This run uses the IHP SG13G2 PDK with a modified .lib file. The gates' delay, capacitance and power values were changed, so the results differ from those of the original IHP SG13G2. The other PDK files (.lef, .gds, wire RC) are unchanged.

<file path="src/rtl/adc_capture_pkg.sv">
// Shared constants and helpers for the ADC sample capture block.
//   SEQ_W / STUCK_CNT_W : sequence tag and stuck-counter widths
//   DEF_*               : parameter defaults used by adc_sample_capture
//   CAPT_FALL/CAPT_RISE : values of the CAPT_EDGE parameter
package adc_capture_pkg;

  localparam int unsigned SEQ_W       = 8;
  localparam int unsigned STUCK_CNT_W = 8;

  localparam int unsigned DEF_DATA_W      = 16;
  localparam int unsigned DEF_N_CH        = 1;
  localparam int unsigned DEF_SYNC_STAGES = 2;
  localparam int unsigned DEF_CAPT_EDGE   = 0;
  localparam int unsigned DEF_SROUT_DELAY = 1;
  localparam int unsigned DEF_FIFO_DEPTH  = 8;
  localparam int unsigned DEF_STUCK_LIMIT = 200;

  localparam int unsigned CAPT_FALL = 0;
  localparam int unsigned CAPT_RISE = 1;

  // Saturating increment used by the stuck-high monitor.
  function automatic logic [STUCK_CNT_W-1:0] sat_inc(
    input logic [STUCK_CNT_W-1:0] cnt,
    input logic [STUCK_CNT_W-1:0] limit
  );
    return (cnt >= limit) ? limit : cnt + 1'b1;
  endfunction

endpackage

</file>
<file path="src/rtl/sample_fifo.sv">
// Synchronous show-ahead FIFO: RD_DATA always presents the head entry.
//   CLK, RST_N : clock, async active-low reset (empties FIFO, zeroes storage)
//   WR_EN      : write request; accepted when not full, or when full and a
//                read happens in the same cycle
//   RD_EN      : pop the head entry; ignored when empty
//   RD_DATA    : head entry
//   FULL/EMPTY : occupancy status
module sample_fifo #(
  parameter int unsigned WIDTH = 8,
  parameter int unsigned DEPTH = 8
) (
  input  logic             CLK,
  input  logic             RST_N,
  input  logic             WR_EN,
  input  logic [WIDTH-1:0] WR_DATA,
  input  logic             RD_EN,
  output logic [WIDTH-1:0] RD_DATA,
  output logic             FULL,
  output logic             EMPTY
);

  localparam int unsigned AW = (DEPTH > 1) ? $clog2(DEPTH) : 1;

  logic [AW:0]      wr_ptr;
  logic [AW:0]      rd_ptr;
  logic [WIDTH-1:0] mem [DEPTH];
  logic             do_wr;
  logic             do_rd;

  always_comb begin
    EMPTY   = (wr_ptr == rd_ptr);
    FULL    = (wr_ptr[AW] != rd_ptr[AW]) && (wr_ptr[AW-1:0] == rd_ptr[AW-1:0]);
    do_rd   = RD_EN & ~EMPTY;
    do_wr   = WR_EN & (~FULL | do_rd);
    RD_DATA = mem[rd_ptr[AW-1:0]];
  end

  always_ff @(posedge CLK or negedge RST_N) begin
    if (!RST_N) begin
      wr_ptr <= '0;
      rd_ptr <= '0;
      for (int unsigned i = 0; i < DEPTH; i++) begin
        mem[i] <= '0;
      end
    end else begin
      if (do_wr) begin
        mem[wr_ptr[AW-1:0]] <= WR_DATA;
        wr_ptr              <= wr_ptr + 1'b1;
      end
      if (do_rd) begin
        rd_ptr <= rd_ptr + 1'b1;
      end
    end
  end

endmodule

</file>
<file path="src/rtl/adc_sample_capture.sv">
// Captures N_CH parallel ADC words plus SR_OUT flags on a selected edge of
// the asynchronous conversion clock, tags them with a sequence number and
// queues them in a show-ahead FIFO.
//   CLK, RST_N          : system clock, async active-low reset
//   ENABLE              : capture enable (FIFO drains regardless)
//   CLR_STATUS          : clears OVERFLOW, SROUT_STUCK and stuck counters
//   CNVCLK_IN           : ADC conversion clock (asynchronous)
//   DATA_IN, SR_OUT_IN  : ADC words / SR_OUT flags, channel c at [c*DATA_W +: DATA_W]
//   OUT_VALID/OUT_READY : FIFO head handshake
//   OUT_DATA/SROUT/SEQ  : head entry fields
//   SROUT_STUCK         : sticky per-channel stuck-high flag
//   OVERFLOW            : sticky sample-dropped flag
module adc_sample_capture
  import adc_capture_pkg::*;
#(
  parameter int unsigned DATA_W      = DEF_DATA_W,
  parameter int unsigned N_CH        = DEF_N_CH,
  parameter int unsigned SYNC_STAGES = DEF_SYNC_STAGES,
  parameter int unsigned CAPT_EDGE   = DEF_CAPT_EDGE,
  parameter int unsigned SROUT_DELAY = DEF_SROUT_DELAY,
  parameter int unsigned FIFO_DEPTH  = DEF_FIFO_DEPTH,
  parameter int unsigned STUCK_LIMIT = DEF_STUCK_LIMIT
) (
  input  logic                   CLK,
  input  logic                   RST_N,
  input  logic                   ENABLE,
  input  logic                   CLR_STATUS,
  input  logic                   CNVCLK_IN,
  input  logic [N_CH*DATA_W-1:0] DATA_IN,
  input  logic [N_CH-1:0]        SR_OUT_IN,
  output logic                   OUT_VALID,
  input  logic                   OUT_READY,
  output logic [N_CH*DATA_W-1:0] OUT_DATA,
  output logic [N_CH-1:0]        OUT_SROUT,
  output logic [SEQ_W-1:0]       OUT_SEQ,
  output logic [N_CH-1:0]        SROUT_STUCK,
  output logic                   OVERFLOW
);

  localparam int unsigned LAST   = SYNC_STAGES - 1;
  localparam int unsigned DLY_N  = (SROUT_DELAY == 0) ? 1 : SROUT_DELAY;
  localparam int unsigned FIFO_W = SEQ_W + N_CH + N_CH * DATA_W;
  localparam logic [STUCK_CNT_W-1:0] LIMIT = STUCK_CNT_W'(STUCK_LIMIT);

  // Synchroniser and aligned data chains
  logic [SYNC_STAGES-1:0]  cnv_sync;
  logic                    cnv_hist;
  logic                    edge_seen;
  logic                    capt_pulse;
  logic                    capt_en;
  logic [N_CH*DATA_W-1:0]  data_sync [SYNC_STAGES];
  logic [N_CH-1:0]         sr_sync   [SYNC_STAGES];

  // SR_OUT delay line and stuck monitor
  logic [N_CH-1:0]         sr_dly [DLY_N];
  logic [N_CH-1:0]         sr_delayed;
  logic [N_CH-1:0]         sr_store;
  logic [N_CH-1:0]         stuck_hit;
  logic [N_CH-1:0]         stuck_q;
  logic [STUCK_CNT_W-1:0]  stuck_cnt [N_CH];
  logic [STUCK_CNT_W-1:0]  cnt_next  [N_CH];

  // Write stage and FIFO
  logic [SEQ_W-1:0]        seq_q;
  logic                    wr_req;
  logic [FIFO_W-1:0]       wr_data;
  logic [FIFO_W-1:0]       rd_data;
  logic                    fifo_full;
  logic                    fifo_empty;
  logic                    rd_fire;
  logic                    ovf_q;

  always_ff @(posedge CLK or negedge RST_N) begin
    if (!RST_N) begin
      cnv_sync   <= '0;
      cnv_hist   <= 1'b0;
      capt_pulse <= 1'b0;
      for (int unsigned i = 0; i < SYNC_STAGES; i++) begin
        data_sync[i] <= '0;
        sr_sync[i]   <= '0;
      end
    end else begin
      cnv_sync     <= {cnv_sync[SYNC_STAGES-2:0], CNVCLK_IN};
      cnv_hist     <= cnv_sync[LAST];
      capt_pulse   <= edge_seen;
      data_sync[0] <= DATA_IN;
      sr_sync[0]   <= SR_OUT_IN;
      for (int unsigned i = 1; i < SYNC_STAGES; i++) begin
        data_sync[i] <= data_sync[i-1];
        sr_sync[i]   <= sr_sync[i-1];
      end
    end
  end

  always_comb begin
    if (CAPT_EDGE == CAPT_RISE) begin
      edge_seen = cnv_sync[LAST] & ~cnv_hist;
    end else begin
      edge_seen = ~cnv_sync[LAST] & cnv_hist;
    end
  end

  assign capt_en = capt_pulse & ENABLE;

  // The stuck counter update and the stored SR_OUT forcing are resolved in
  // the same cycle so the entry that reaches the limit is already masked.
  always_comb begin
    sr_delayed = (SROUT_DELAY == 0) ? sr_sync[LAST] : sr_dly[DLY_N-1];
    for (int unsigned c = 0; c < N_CH; c++) begin
      cnt_next[c]  = CLR_STATUS ? '0 : stuck_cnt[c];
      stuck_hit[c] = 1'b0;
      if (capt_en) begin
        cnt_next[c]  = sr_delayed[c] ? sat_inc(cnt_next[c], LIMIT) : '0;
        stuck_hit[c] = (cnt_next[c] == LIMIT);
      end
      sr_store[c] = sr_delayed[c] & ~stuck_hit[c];
    end
  end

  // capt_pulse is registered, so data_sync[LAST] here is one sample past the
  // edge; still inside the required DATA_IN stable window.
  always_ff @(posedge CLK or negedge RST_N) begin
    if (!RST_N) begin
      seq_q   <= '0;
      wr_req  <= 1'b0;
      wr_data <= '0;
      stuck_q <= '0;
      ovf_q   <= 1'b0;
      for (int unsigned i = 0; i < DLY_N; i++) begin
        sr_dly[i] <= '0;
      end
      for (int unsigned c = 0; c < N_CH; c++) begin
        stuck_cnt[c] <= '0;
      end
    end else begin
      wr_req <= capt_en;
      if (capt_en) begin
        wr_data   <= {seq_q, sr_store, data_sync[LAST]};
        seq_q     <= seq_q + 1'b1;
        sr_dly[0] <= sr_sync[LAST];
        for (int unsigned i = 1; i < DLY_N; i++) begin
          sr_dly[i] <= sr_dly[i-1];
        end
      end
      for (int unsigned c = 0; c < N_CH; c++) begin
        stuck_cnt[c] <= cnt_next[c];
        if (stuck_hit[c]) begin
          stuck_q[c] <= 1'b1;
        end else if (CLR_STATUS) begin
          stuck_q[c] <= 1'b0;
        end
      end
      if (wr_req && fifo_full && !rd_fire) begin
        ovf_q <= 1'b1;
      end else if (CLR_STATUS) begin
        ovf_q <= 1'b0;
      end
    end
  end

  assign rd_fire = ~fifo_empty & OUT_READY;

  sample_fifo #(
    .WIDTH (FIFO_W),
    .DEPTH (FIFO_DEPTH)
  ) u_fifo (
    .CLK     (CLK),
    .RST_N   (RST_N),
    .WR_EN   (wr_req),
    .WR_DATA (wr_data),
    .RD_EN   (rd_fire),
    .RD_DATA (rd_data),
    .FULL    (fifo_full),
    .EMPTY   (fifo_empty)
  );

  assign OUT_VALID   = ~fifo_empty;
  assign OUT_DATA    = rd_data[N_CH*DATA_W-1:0];
  assign OUT_SROUT   = rd_data[N_CH*DATA_W +: N_CH];
  assign OUT_SEQ     = rd_data[FIFO_W-1 -: SEQ_W];
  assign SROUT_STUCK = stuck_q;
  assign OVERFLOW    = ovf_q;

endmodule

</file>
<file path="config.mk">
export PLATFORM = ihp-sg13g2
export DESIGN_NAME = adc_sample_capture
export DESIGN_NICKNAME = d
export VERILOG_FILES = /design/src/rtl/adc_capture_pkg.sv /design/src/rtl/sample_fifo.sv /design/src/rtl/adc_sample_capture.sv
export SDC_FILE = /design/constraint.sdc
export NUM_CORES = 1
export LEC_CHECK = 0
export ABC_AREA = 0
export BUFFER_PORTS_ARGS = -buffer_cell sg13g2_buf_2
export CORE_AREA = 20 20 205 299
export CTS_CLUSTER_DIAMETER = 200
export DETAILED_ROUTE_END_ITERATION = 8
export DIE_AREA = 0 0 225 319
export GPL_ROUTABILITY_DRIVEN = 0
export LIB_FILES = /design/modified/sg13g2_stdcell_typ_1p20V_25C.lib
export MAX_ROUTING_LAYER = Metal4
export PLACE_DENSITY_LB_ADDON = 0.3
export SYNTH_ARGS = -nofsm -noshare
export SYNTH_HDL_FRONTEND = slang
export SYNTH_SLANG_ARGS = --single-unit
</file>
<file path="constraint.sdc">
create_clock -name CLK -period 1.3 [get_ports CLK]
set_input_delay 0.065 -clock CLK [delete_from_list [all_inputs] [get_ports CLK]]
set_output_delay 0.065 -clock CLK [all_outputs]
set_load 0.05 [all_outputs]
</file>
<file path="ihp-sg13g2_excerpts/config.mk">
# Excerpt of ihp-sg13g2/config.mk
# A value set with ?= is a default, which the design's own settings replace.
export DONT_USE_CELLS += \
sg13g2_lgcp_1 \
sg13g2_sighold \
sg13g2_slgcp_1 \
sg13g2_dfrbp_2
export CORE_MARGIN ?= 17.5
export PLACE_DENSITY ?= 0.65
export MIN_ROUTING_LAYER    ?= Metal2
export MAX_ROUTING_LAYER    ?= Metal5
</file>
<file path="ihp-sg13g2_excerpts/tech.lef">
# Excerpt of ihp-sg13g2/lef/sg13g2_tech.lef
LAYER Metal1
  TYPE ROUTING ;
  DIRECTION HORIZONTAL ;
  PITCH 0.42 ;
  WIDTH 0.16 ;
END Metal1
LAYER Metal2
  TYPE ROUTING ;
  DIRECTION VERTICAL ;
  PITCH 0.48 ;
  WIDTH 0.20 ;
END Metal2
LAYER Metal3
  TYPE ROUTING ;
  DIRECTION HORIZONTAL ;
  PITCH 0.42 ;
  WIDTH 0.20 ;
END Metal3
LAYER Metal4
  TYPE ROUTING ;
  DIRECTION VERTICAL ;
  PITCH 0.48 ;
  WIDTH 0.20 ;
END Metal4
LAYER Metal5
  TYPE ROUTING ;
  DIRECTION HORIZONTAL ;
  PITCH 0.42 ;
  WIDTH 0.20 ;
END Metal5
# Excerpt of ihp-sg13g2/lef/sg13g2_stdcell.lef
SITE CoreSite
  CLASS CORE ;
  SIZE 0.48 BY 3.78 ;
END CoreSite
</file>
<file path="ihp-sg13g2_excerpts/setRC.tcl">
# Excerpt of ihp-sg13g2/setRC.tcl
# Resistance in kohm and capacitance in pF, per um of wire. Final timing uses extracted values instead.
set_layer_rc -layer Metal2 -resistance 2.53519E-03 -capacitance 1.69121E-04
set_layer_rc -layer Metal3 -resistance 1.54329E-03 -capacitance 1.82832E-04
set_layer_rc -layer Metal4 -resistance 6.31424E-04 -capacitance 1.66454E-04
set_layer_rc -layer Metal5 -resistance 6.84051E-04 -capacitance 8.57431E-05
set_wire_rc -signal -resistance 2.07259E-03 -capacitance 1.73072E-04
set_wire_rc -clock -resistance 2.48603E-03 -capacitance 1.44812E-04
</file>
<file path="ihp-sg13g2_excerpts/modified/cells.lib">
/* Modified .lib (not the original IHP SG13G2 values) */
/* Excerpt of the modified library that the flow read. Cells: for some kinds of gate, the type with
   the most instances after synthesis of run 1. Some cells of the worst setup path after synthesis
   of run 1 are included. Some of that path's arcs have their delay table, with only the index
   points near the path's slews and loads. Where several tables fit an arc's edges, the slowest sets
   its delay; tables that set no delay on this path are left out. The other tables are samples, cut
   to their first index points. Everything else is left out. */
/* /design/modified/sg13g2_stdcell_typ_1p20V_25C.lib (modified) */
library (sg13g2_stdcell_typ_1p20V_25C) {
  delay_model : table_lookup;
  capacitive_load_unit (1,pf);
  leakage_power_unit : "1pW";
  time_unit : "1ns";
  voltage_unit : "1V";
  nom_voltage : 1.2;
  power_lut_template (POWER_7x7ds1) {
    variable_1 : input_transition_time;
    variable_2 : total_output_net_capacitance;
  }
  lu_table_template (TIMING_DELAY_7x7ds1) {
    variable_1 : input_net_transition;
    variable_2 : total_output_net_capacitance;
  }
  power_lut_template (passive_POWER_7x1ds1) {
    variable_1 : input_transition_time;
  }
  cell (sg13g2_a21oi_1) {
    area : 9.072;
    cell_leakage_power : 147.675;
    pin (Y) {
      direction : "output";
      function : "!((A1*A2)+B1)";
      max_capacitance : 0.3;
      timing () {
        related_pin : "A1";
        timing_sense : negative_unate;
        timing_type : combinational;
        cell_rise (TIMING_DELAY_7x7ds1) {
          index_1 ("0.0186, 0.0966, 0.174");
          index_2 ("0.001, 0.0234, 0.039");
          values ( \
            "0.0633288, 0.241249, 0.362794", \
            "0.0980745, 0.285069, 0.407186", \
            "0.117094, 0.32191, 0.445581" \
          );
        }
      }
    }
    pin (A1) {
      direction : "input";
      capacitance : 0.00403865;
      rise_capacitance : 0.00400113;
      fall_capacitance : 0.00407617;
    }
    pin (A2) {
      direction : "input";
      capacitance : 0.00408632;
      rise_capacitance : 0.0041484;
      fall_capacitance : 0.00402423;
    }
    pin (B1) {
      direction : "input";
      capacitance : 0.00385691;
      rise_capacitance : 0.00395139;
      fall_capacitance : 0.00376244;
    }
  }
  cell (sg13g2_and2_1) {
    area : 9.072;
    cell_leakage_power : 297.238;
    pin (X) {
      direction : "output";
      function : "(A*B)";
      max_capacitance : 0.3;
    }
    pin (A) {
      direction : "input";
      capacitance : 0.00233916;
      rise_capacitance : 0.00234082;
      fall_capacitance : 0.00233748;
    }
    pin (B) {
      direction : "input";
      capacitance : 0.00233323;
      rise_capacitance : 0.00238234;
      fall_capacitance : 0.00228412;
    }
  }
  cell (sg13g2_and3_1) {
    area : 12.7008;
    pin (X) {
      direction : "output";
      function : "(A*B*C)";
      max_capacitance : 0.3;
      timing () {
        related_pin : "C";
        timing_sense : positive_unate;
        timing_type : combinational;
        cell_fall (TIMING_DELAY_7x7ds1) {
          index_1 ("0.0186, 0.0966");
          index_2 ("0.001, 0.0234");
          values ( \
            "0.101613, 0.187878", \
            "0.158169, 0.24549" \
          );
        }
      }
    }
    pin (A) {
      direction : "input";
      capacitance : 0.00233286;
      rise_capacitance : 0.00232631;
      fall_capacitance : 0.0023394;
    }
    pin (B) {
      direction : "input";
      capacitance : 0.00231326;
      rise_capacitance : 0.00235201;
      fall_capacitance : 0.00227451;
    }
    pin (C) {
      direction : "input";
      capacitance : 0.00232068;
      rise_capacitance : 0.00237048;
      fall_capacitance : 0.00227088;
    }
  }
  cell (sg13g2_buf_1) {
    area : 7.2576;
    cell_leakage_power : 250.42;
    pin (X) {
      direction : "output";
      function : "A";
      max_capacitance : 0.3;
    }
    pin (A) {
      direction : "input";
      capacitance : 0.00217285;
      rise_capacitance : 0.00220102;
      fall_capacitance : 0.00214469;
    }
  }
  cell (sg13g2_buf_16) {
    area : 45.36;
    pin (X) {
      direction : "output";
      function : "A";
      max_capacitance : 4.8;
      timing () {
        related_pin : "A";
        timing_sense : positive_unate;
        timing_type : combinational;
        cell_fall (TIMING_DELAY_7x7ds1) {
          index_1 ("0.0186, 0.0966");
          index_2 ("0.001, 0.3744");
          values ( \
            "0.0624917, 0.128264", \
            "0.0991554, 0.166209" \
          );
        }
      }
    }
    pin (A) {
      direction : "input";
      capacitance : 0.0163679;
      rise_capacitance : 0.0166424;
      fall_capacitance : 0.0160934;
    }
  }
  cell (sg13g2_dfrbpq_1) {
    area : 48.9888;
    cell_leakage_power : 1082.29;
    pin (Q) {
      direction : "output";
      function : "IQ";
      max_capacitance : 0.3;
      timing () {
        related_pin : "CLK";
        timing_sense : non_unate;
        timing_type : rising_edge;
        cell_fall (TIMING_DELAY_7x7ds1) {
          index_1 ("0.0186, 0.0966, 0.174");
          index_2 ("0.001, 0.0234");
          values ( \
            "0.206742, 0.280218", \
            "0.257138, 0.330783", \
            "0.291017, 0.364623" \
          );
        }
      }
    }
    pin (CLK) {
      direction : "input";
      capacitance : 0.00312974;
      rise_capacitance : 0.00335537;
      fall_capacitance : 0.0028665;
      internal_power () {
        rise_power (passive_POWER_7x1ds1) {
          index_1 ("0.0186, 0.0966");
          values ( \
            "0.0222041, 0.0214276" \
          );
        }
      }
    }
    pin (D) {
      direction : "input";
      capacitance : 0.00160417;
      rise_capacitance : 0.00159277;
      fall_capacitance : 0.00161558;
    }
    pin (RESET_B) {
      direction : "input";
      capacitance : 0.00574793;
      rise_capacitance : 0.00575915;
      fall_capacitance : 0.00573857;
    }
    ff (IQ,IQN) {
      clear : "RESET_B'";
      clocked_on : "CLK";
      next_state : "D";
    }
  }
  cell (sg13g2_inv_1) {
    area : 5.4432;
    cell_leakage_power : 100.805;
    pin (Y) {
      direction : "output";
      function : "!(A)";
      max_capacitance : 0.3;
      timing () {
        related_pin : "A";
        timing_sense : negative_unate;
        timing_type : combinational;
        cell_rise (TIMING_DELAY_7x7ds1) {
          index_1 ("0.0186, 0.0966");
          index_2 ("0.001, 0.0234, 0.039");
          values ( \
            "0.0205647, 0.0848969, 0.128137", \
            "0.0398334, 0.127379, 0.172342" \
          );
        }
      }
    }
    pin (A) {
      direction : "input";
      capacitance : 0.0025807;
      rise_capacitance : 0.00262728;
      fall_capacitance : 0.00253414;
    }
  }
  cell (sg13g2_mux2_1) {
    area : 18.144;
    cell_leakage_power : 677.432;
    pin (X) {
      direction : "output";
      function : "(!S*A0)+(S*A1)";
      max_capacitance : 0.3;
      timing () {
        related_pin : "A0";
        timing_sense : positive_unate;
        timing_type : combinational;
        cell_rise (TIMING_DELAY_7x7ds1) {
          index_1 ("0.0186, 0.0966, 0.174");
          index_2 ("0.001, 0.0234");
          values ( \
            "0.0730967, 0.138437", \
            "0.105955, 0.171603", \
            "0.128315, 0.194789" \
          );
        }
      }
    }
    pin (A0) {
      direction : "input";
      capacitance : 0.00311422;
      rise_capacitance : 0.00316177;
      fall_capacitance : 0.00306665;
    }
    pin (A1) {
      direction : "input";
      capacitance : 0.00323076;
      rise_capacitance : 0.00327813;
      fall_capacitance : 0.0031834;
    }
    pin (S) {
      direction : "input";
      capacitance : 0.00565635;
      rise_capacitance : 0.00570818;
      fall_capacitance : 0.00560451;
    }
  }
  cell (sg13g2_nand2_1) {
    area : 7.2576;
    cell_leakage_power : 190.927;
    pin (Y) {
      direction : "output";
      function : "!(A*B)";
      max_capacitance : 0.3;
      timing () {
        related_pin : "A";
        timing_sense : negative_unate;
        timing_type : combinational;
        cell_rise (TIMING_DELAY_7x7ds1) {
          index_1 ("0.0186, 0.0966");
          index_2 ("0.001, 0.0234, 0.039");
          values ( \
            "0.022718, 0.0868603, 0.130096", \
            "0.0437056, 0.129513, 0.174291" \
          );
        }
      }
    }
    pin (A) {
      direction : "input";
      capacitance : 0.0026262;
      rise_capacitance : 0.00266415;
      fall_capacitance : 0.00258824;
    }
    pin (B) {
      direction : "input";
      capacitance : 0.00271009;
      rise_capacitance : 0.00281739;
      fall_capacitance : 0.00260278;
    }
  }
  cell (sg13g2_nor2_2) {
    area : 10.8864;
    pin (Y) {
      direction : "output";
      function : "!(A+B)";
      max_capacitance : 0.3;
      timing () {
        related_pin : "A";
        timing_sense : negative_unate;
        timing_type : combinational;
        cell_rise (TIMING_DELAY_7x7ds1) {
          index_1 ("0.0186, 0.0966");
          index_2 ("0.0234, 0.039, 0.0648");
          values ( \
            "0.153994, 0.219762, 0.328049", \
            "0.198502, 0.265424, 0.374325" \
          );
        }
      }
    }
    pin (A) {
      direction : "input";
      capacitance : 0.00655775;
      rise_capacitance : 0.00650609;
      fall_capacitance : 0.00660942;
    }
    pin (B) {
      direction : "input";
      capacitance : 0.00633288;
      rise_capacitance : 0.00649877;
      fall_capacitance : 0.00616699;
    }
  }
  cell (sg13g2_nor3_1) {
    area : 9.072;
    cell_leakage_power : 137.872;
    pin (Y) {
      direction : "output";
      function : "!(A+B+C)";
      max_capacitance : 0.3;
      internal_power () {
        related_pin : "C";
        rise_power (POWER_7x7ds1) {
          index_1 ("0.0186, 0.0966");
          index_2 ("0.001, 0.0234");
          values ( \
            "0.00417296, 0.00463199", \
            "0.00398333, 0.00433061" \
          );
        }
      }
    }
    pin (A) {
      direction : "input";
      capacitance : 0.00340241;
      rise_capacitance : 0.00335625;
      fall_capacitance : 0.00344856;
    }
    pin (B) {
      direction : "input";
      capacitance : 0.00341515;
      rise_capacitance : 0.00340429;
      fall_capacitance : 0.00342602;
    }
    pin (C) {
      direction : "input";
      capacitance : 0.0032756;
      rise_capacitance : 0.00336308;
      fall_capacitance : 0.00318811;
    }
  }
  cell (sg13g2_o21ai_1) {
    area : 9.072;
    cell_leakage_power : 349.526;
    pin (Y) {
      direction : "output";
      function : "!((A1+A2)*B1)";
      max_capacitance : 0.3;
      timing () {
        related_pin : "A1";
        timing_sense : negative_unate;
        timing_type : combinational;
        cell_fall (TIMING_DELAY_7x7ds1) {
          index_1 ("0.0186, 0.0966");
          index_2 ("0.001, 0.0234, 0.039");
          values ( \
            "0.0829534, 0.253077, 0.368912", \
            "0.13105, 0.316033, 0.432706" \
          );
        }
      }
      internal_power () {
        related_pin : "B1";
        rise_power (POWER_7x7ds1) {
          index_1 ("0.0186, 0.0966, 0.174");
          index_2 ("0.001, 0.0234");
          values ( \
            "0.00289992, 0.00377931", \
            "0.0026373, 0.00337515", \
            "0.0028912, 0.00312745" \
          );
        }
      }
    }
    pin (A1) {
      direction : "input";
      capacitance : 0.0034727;
      rise_capacitance : 0.00356811;
      fall_capacitance : 0.00337729;
    }
    pin (A2) {
      direction : "input";
      capacitance : 0.00344082;
      rise_capacitance : 0.00363337;
      fall_capacitance : 0.00324827;
    }
    pin (B1) {
      direction : "input";
      capacitance : 0.00330592;
      rise_capacitance : 0.00339861;
      fall_capacitance : 0.00321323;
    }
  }
  cell (sg13g2_or2_1) {
    area : 9.072;
    cell_leakage_power : 150.512;
    pin (X) {
      direction : "output";
      function : "(A+B)";
      max_capacitance : 0.3;
      timing () {
        related_pin : "A";
        timing_sense : positive_unate;
        timing_type : combinational;
        cell_rise (TIMING_DELAY_7x7ds1) {
          index_1 ("0.0186, 0.0966");
          index_2 ("0.001, 0.0234");
          values ( \
            "0.06764, 0.146809", \
            "0.112236, 0.192034" \
          );
        }
      }
    }
    pin (A) {
      direction : "input";
      capacitance : 0.00308594;
      rise_capacitance : 0.00307413;
      fall_capacitance : 0.00309774;
    }
    pin (B) {
      direction : "input";
      capacitance : 0.0028714;
      rise_capacitance : 0.0029362;
      fall_capacitance : 0.00280659;
    }
  }
  cell (sg13g2_xnor2_1) {
    area : 14.5152;
    cell_leakage_power : 292.15;
    pin (Y) {
      direction : "output";
      function : "!(A^B)";
      max_capacitance : 0.3;
      timing () {
        related_pin : "A";
        timing_sense : positive_unate;
        timing_type : combinational;
        when : "B";
        cell_fall (TIMING_DELAY_7x7ds1) {
          index_1 ("0.0186, 0.0966");
          index_2 ("0.001, 0.0234");
          values ( \
            "0.0690572, 0.162911", \
            "0.103532, 0.197583" \
          );
        }
      }
    }
    pin (A) {
      direction : "input";
      capacitance : 0.00528448;
      rise_capacitance : 0.00531568;
      fall_capacitance : 0.00525328;
    }
    pin (B) {
      direction : "input";
      capacitance : 0.00478301;
      rise_capacitance : 0.00480303;
      fall_capacitance : 0.00476299;
    }
  }
}
</file>
The following results are with the modified .lib, not the original.
==> The excerpt's cells in the synthesized netlist of run 1 <==
{ "synth_cell_usage": {"columns": ["lib_cell", "count", "area_um2"], "rows": [
  ["o21ai_1", 410, 3719.5],
  ["dfrbpq_1", 291, 14255.7],
  ["nor3_1", 182, 1651.1],
  ["a21oi_1", 164, 1487.8],
  ["inv_1", 110, 598.8],
  ["buf_1", 91, 660.4],
  ["nand2_1", 66, 479.0],
  ["mux2_1", 51, 925.3],
  ["xnor2_1", 12, 174.2],
  ["nor2_2", 5, 54.4],
  ["or2_1", 4, 36.3],
  ["and2_1", 3, 27.2],
  ["buf_16", 1, 45.4],
  ["and3_1", 1, 12.7],
  ["other types (17)", 241, 4020.7],
  ["all cells", 1632, 28148.6]
]} }

==> Slew, load and delay along the worst setup path after synthesis of run 1 <==
Ideal clock, no wire load.
{ "synth_launch": {"path_kind": "register -> register", "launch_clock_arrival_ns": 0.0000} }
{ "synth_arcs": {"columns": ["lib_cell", "arc", "edge_in_out", "in_slew_ns", "fanout", "load_cap_pF", "cell_delay_ns", "t_out_ns"], "rows": [
  ["dfrbpq_1", "CLK to Q", "rise to fall", 0.0000, 1, 0.0081, 0.2180, 0.2180],
  ["buf_8", "A to X", "fall to fall", 0.0466, 10, 0.0458, 0.0914, 0.3093],
  ["xnor2_1", "A to Y", "fall to fall", 0.0330, 2, 0.0049, 0.0917, 0.4010],
  ["and3_1", "C to X", "fall to fall", 0.0491, 1, 0.0034, 0.1331, 0.5340],
  ["buf_4", "A to X", "fall to fall", 0.0357, 5, 0.0400, 0.0968, 0.6308],
  ["buf_16", "A to X", "fall to fall", 0.0447, 10, 0.0305, 0.0800, 0.7108],
  ["nor2_2", "A to Y", "fall to rise", 0.0223, 7, 0.0346, 0.2032, 0.9140],
  ["buf_8", "A to X", "rise to rise", 0.2304, 10, 0.0357, 0.1442, 1.0582],
  ["o21ai_1", "A1 to Y", "rise to fall", 0.0400, 1, 0.0016, 0.1010, 1.1592]
]} }
{ "synth_path_end": {"arrival_ns": 1.1592, "t_required_ns": 1.1126, "slack_ns": -0.0466} }

The following results are with the modified .lib, not the original.
==> metrics, run 1 <==
Crit path largest cell delay=0.34 ns; Multi-input gate area=12600 um^2; first-pass GRT wire length=114000 um; share of Yosys cell area claimed by the top area cell type=50.6%; # IOs=51; starting density of the core=55.2%; vias in the first global route=15000; Hold Path Class=in -> reg; DR vias=17000; CTS tree=built; grt total ovfl=0; largest net degree at the start of global routing=9; DRC viols=0; critical-path maximum fanout=6; gr usage total=18.9%; #FFs+latches synth=291; Metal3 Wirelength=33500 um; Core Area=51000 um^2; Final Worst Setup Slack=-0.504 ns; initial drt markers=1900; DP Wirelength=50400 um; share of cells above drive strength 1=32.4%; synth warn=1; total iterations of the first detailed-routing run=7; CP Data Arrival Time=1.88 ns; later-pin clock latency in the skew report=0.31 ns; Pleak=2720 nW; count leader, synth=o21ai_1; Final Setup Violations=245; failing checks=setup timing; crit share post-route=139%; Distinct cells, synth=31; number of antenna diodes=0; FMAX=554 MHz; Routed Wire Length=87700 um; Worst Tran Pin Value=0.322 ns; area grow syn2layout=42.0%; initial antenna violation count=0; Max-Cap Viols=0; crit path launch type=register; setup slack at placement=-0.402 ns; Tmin final=1.80 ns; max-fanout violation count=0; n_taps=0; Synth area leaders=dfrbpq_1, o21ai_1, mux4_1; clock slew at reported path FFs=0.03 ns; Relative slew margins=87.2%; Slowest-stage cell, CP=o21ai_1; Layout Nets=2114; Post-Syn Area=28100 um^2; FP Rows=73; wire length on Metal2=39900 um; Metal4 Wirelength=14400 um; Avg WL per Cell=41.9 um; Syn Nets=1655; Final ANT Viol Nets=0; Mapped Cells=1632; TritonCTS buffer count=46; crit-path cells=nor2b_2 -> nand2b_1 -> buf_4 -> buf_2 -> o21ai_1 -> o21ai_1; status=complete, but fails checks; die area=71800 um^2; clock sinks=291; Most common cell on crit path=o21ai_1; register area=14300 um^2; area leader, netlist=dfrbpq_1; CTS max path bufs=3; DP Cell Count=1936; Final Util=78.4%; hold slack=0.0843 ns; fillcell total=1609; RSZ-0062 raised after global routing=true; pwr/cell area=1930 nW/um^2; maximum vdd drop=42.6 mV; syn avg cell area=17.2 um^2; H-tree levels=3; Final Hold Fails=0; height of the die=319 um; Die Width=225 um; critical path data required time=1.37 ns; Post-synth top flop=dfrbpq_1; Critical Path Sink Type=register; synth cell count leaders=o21ai_1, dfrbpq_1, nor3_1; I/O Buffers=50; critical path class=reg -> reg; CTS Root Cell=buf_8; sequential area share after synthesis=50.6%; Final Skew=0.00766 ns; DR vias/cell=8.10; Max Slew Vio Count=0; Finished Layout Cells=2093
[state kept, by name, indices dropped and copies added, names as in the netlist, 4 cells and up]
signal / flops
seq_q: 8
data_sync: 32
u_fifo.wr_ptr: 4
stuck_cnt: 8
u_fifo.rd_ptr: 4
wr_data: 25
u_fifo.mem: 200
[area by class of cell]
| type | instances | share of cell area, % |
|---|---|---|
| repair buffers | 592 | 26.1 |
| clock buffers | 50 | 5.18 |
| flip-flops and latches | 291 | 35.7 |
| multi-input cells | 1050 | 31.5 |
| inverters | 110 | 1.50 |
[worst paths after layout]
check | slack (ns) | cells after the start | from | to
setup reg to reg | -0.50 | 6 | wr_req | u_fifo.mem[184]
max in group asynchronous | 0.61 | 4 | RST_N | wr_data[6]
min in group asynchronous | 0.09 | 1 | RST_N | data_sync[27]
hold reg to reg | 0.26 | 0 | data_sync[18] | data_sync[2]
hold / removal | 0.08 | 3 | CLR_STATUS | stuck_cnt[7]
setup / recovery | -0.50 | 6 | wr_req | u_fifo.mem[184]
[where the power goes]
part	total (W)	switching [W]	internal, W
clock	0.0115	0.00292	0.00853
combinational	0.0323	0.0126	0.0197
sequential	0.0333	0.00138	0.0319
total	0.0771	0.0169	0.0602
[through the flow]
stage / setup TNS, ns / area [um^2] / power [W]
after floorplan: -1.02 / 28200 / 0.0443
after global placement: -52.27 / 31700 / 0.0510
after detailed placement: -54.25 / 31800 / 0.0515
after CTS: -33.49 / 38300 / 0.0718
after global routing: -87.01 / 40000 / 0.0783
final: -69.92 / 40000 / 0.0771
[routing by layer]
metal	vias to the layer above	part of all wire, %	global-route usage (%)
Metal5	-	0	-
Metal4	0	16	2.23
Metal3	1853	38	18.5
Metal2	8085	45	36.0
Metal1	7023	-	-
[cells by family after synthesis]
logic type	after synthesis	synth area share, %
flops	291	50.6
simple gates	348	11.0
mux	101	10.1
buf+inv	291	8.49
xor+xnor	17	0.877
compound gates	584	19.0
[repair_timing]
action / in CTS / in global routing
hold buffers: 19 / 0
gates resized for setup: 486 / 162
endpoints found under the setup margin: 242 / 265
setup buffers: 52 / 48
pin swaps: 223 / 141
hold endpoints to repair: 19 / 0
[cells in the final DEF (no fill, tap or decap), types with 5 or more instances in the layout]
master | synthesis | routed
a21o_1 | 9 | 9
a21oi_1 | 164 | 55
a21oi_2 | 0 | 109
buf_1 | 91 | 150
buf_16 | 1 | 111
buf_2 | 58 | 122
buf_4 | 19 | 77
buf_8 | 12 | 163
dfrbpq_1 | 291 | 283
dfrbpq_2 | 0 | 8
dlygate4sd3_1 | 0 | 19
inv_1 | 110 | 110
mux2_1 | 51 | 44
mux2_2 | 0 | 7
mux4_1 | 50 | 50
nand2_1 | 66 | 61
nand2_2 | 0 | 5
nand2b_1 | 7 | 7
nand3_1 | 57 | 57
nor2_2 | 5 | 6
nor3_1 | 182 | 118
nor3_2 | 0 | 64
o21ai_1 | 410 | 410
xnor2_1 | 12 | 12
xor2_1 | 5 | 5
[worst max-delay path: cells and delay by family (launching register included)]
kind | cells | cell delay (ns)
buffers and inverters | 2 | 0.27
DFF | 1 | 0.28
and+or+nand+nor | 2 | 0.38
AOI/OAI and AO/OA | 2 | 0.63
(Power assumes the default switching activity.)
==> run 2, diff against run 1 <==
Settings changed: GPL_TIMING_DRIVEN set to 0, PLACE_DENSITY set to 0.81, PLACE_DENSITY_LB_ADDON 0.3 to not set.
The following results are with the modified .lib, not the original.
==> metrics, run 2 (synthesized netlist as in run 1, its figures left out) <==
CTS max path bufs=3; largest net degree at the start of global routing=11; fillcell total=1477; critical-path maximum fanout=8; Crit path buffers/inverters=8; FP Rows=73; Pleak=2840 nW; Worst Hold Path Cells=3; share of cells above drive strength 1=26.2%; pwr/cell area=2050 nW/um^2; Final Util=77.4%; later-pin clock latency in the skew report=0.33 ns; Max Slew Vio Count=0; Final Total Pwr=0.0810 W; DP Wirelength=60500 um; most frequent cells in the layout=o21ai_1, dfrbpq_1, buf_1; DP Cell Count=1889; Final Setup Violations=268; status=complete, but fails checks; initial drt markers=3352; Crit path largest cell delay=0.75 ns; Avg WL per Cell=60.3 um; I/O Buffers=50; Critical Path Stages=12; critical path data required time=1.21 ns; Tmin final=3.39 ns; Relative slew margins=65.8%; DR vias=19900; Max-Cap Viols=0; DR vias/cell=9.42; failing checks=setup timing; crit share post-route=261%; Die Width=225 um; starting density of the core=55.2%; Finished Layout Cells=2111; TritonCTS buffer count=46; Hold Path Class=in -> reg; CP Data Arrival Time=3.30 ns; Final Skew=0.0182 ns; first-pass GRT wire length=144000 um; clock sinks=291; RSZ-0062 raised after global routing=true; n_taps=0; Metal4 Wirelength=35100 um; setup slack at placement=-1.01 ns; die area=71800 um^2; total iterations of the first detailed-routing run=8; critical path class=reg -> reg; height of the die=319 um; initial antenna violation count=0; Critical Path Sink Type=register; reg2reg path depth=12; worst r2r src=u_fifo.wr_ptr[2]; CTS tree=built; max-fanout violation count=0; largest register by flop count=u_fifo.mem; H-tree levels=3; Slowest-stage cell, CP=o21ai_1; # IOs=51; area grow syn2layout=40.1%; grt total ovfl=0; clock slew at reported path FFs=0.03 ns; crit path launch=u_fifo.wr_ptr[2]; commonest non-fill, non-tap cell in the layout=o21ai_1; DRC viols=0; CP top delay family=compound AO/OA/AOI/OAI gates; max reg flops=200; Final ANT Viol Nets=0; vias in the first global route=16300; crit path launch type=register; gr usage total=25.5%; crit-path cells=buf_8 -> xnor2_1 -> buf_1 -> nand3_1 -> buf_2 -> buf_8 -> buf_2 -> buf_16 -> buf_16 -> buf_16 -> o21ai_1 -> o21ai_1; FMAX=295 MHz; Routed Wire Length=127000 um; wire length on Metal2=46500 um; Most common cell on crit path=buf_16; Core Area=51000 um^2; Final Worst Setup Slack=-2.09 ns; biggest regs=u_fifo.mem: 200 flops, data_sync: 32 flops, wr_data: 25 flops; maximum vdd drop=41.7 mV; Metal3 Wirelength=45600 um; Layout Nets=2131; hold path startpoint=ENABLE; top layer in use=Metal4; Worst Tran Pin Value=0.858 ns; CTS Root Cell=buf_8; Final Hold Fails=0
==> run 2: cell types whose count changed in the layout (fill, tap and decap cells not counted), moves of 4 or more <==
cell / previous run / this run
buf_1: 150 / 210
a21oi_1: 55 / 90
buf_2: 122 / 118
buf_16: 111 / 123
a21oi_2: 109 / 74
mux2_2: 7 / 1
nor3_1: 118 / 158
buf_8: 163 / 136
nor3_2: 64 / 24
buf_4: 77 / 54
mux2_1: 44 / 50
==> run 2: final timing paths <==
kind,endpoint,slack (ns)
max reg2reg,u_fifo.mem[40],-2.09
max in group asynchronous,u_fifo.mem[151],-0.13
min reg2reg,data_sync[4],0.26
min in group asynchronous,u_fifo.mem[80],0.52
min,seq_q[2],0.03
max,u_fifo.mem[40],-2.09
==> run 2: power by group <==
part	internal (W)	switching, W
Combinational	0.0198	0.0157
Sequential	0.0319	0.00191
Clock	0.00854	0.00318
==> run 2: metrics by stage <==
step / hold slack, ns / instance area [um^2] / setup TNS, ns
after CTS: 0.0135 / 37900 / -65.59
final: 0.0293 / 39400 / -227.19
after global routing: 0.0214 / 39400 / -227.45
after detailed placement: 0.168 / 30200 / -188.46
after global placement: 0.169 / 28600 / -902.82
after floorplan: 0.108 / 28200 / -1.02
==> run 2: area by class of cell <==
class	instances	area [um^2]	share of cell area, %
Antenna cell	1	5.44	0.0138
Buffer	172	2880	7.31
Clock buffer	50	2070	5.25
Inverter	110	599	1.52
Multi-Input combinational cell	1050	12100	30.7
Sequential cell	291	14300	36.2
Timing Repair Buffer	437	7500	19.0
==> run 2: repair_timing <==
action | 4_1_cts | 5_1_grt
pin swaps | 150 | 50
endpoints found under the setup margin | 262 | 274
endpoints found under the hold margin | 18 | 0
resized for setup | 628 | 146
setup buffers | 92 | 68
hold buffers | 18 | 0
==> run 2: per-layer routing <==
layer | vias up | track usage [%]
Metal3 | 3664 | 22.0
Metal5 | - | -
Metal4 | 0 | 9.44
Metal1 | 7041 | -
Metal2 | 9175 | 46.0
==> run 2: worst min-delay path: stages <==
cell     delay, ns
buf_2         0.07
nand4_1       0.09
xnor2_1       0.07
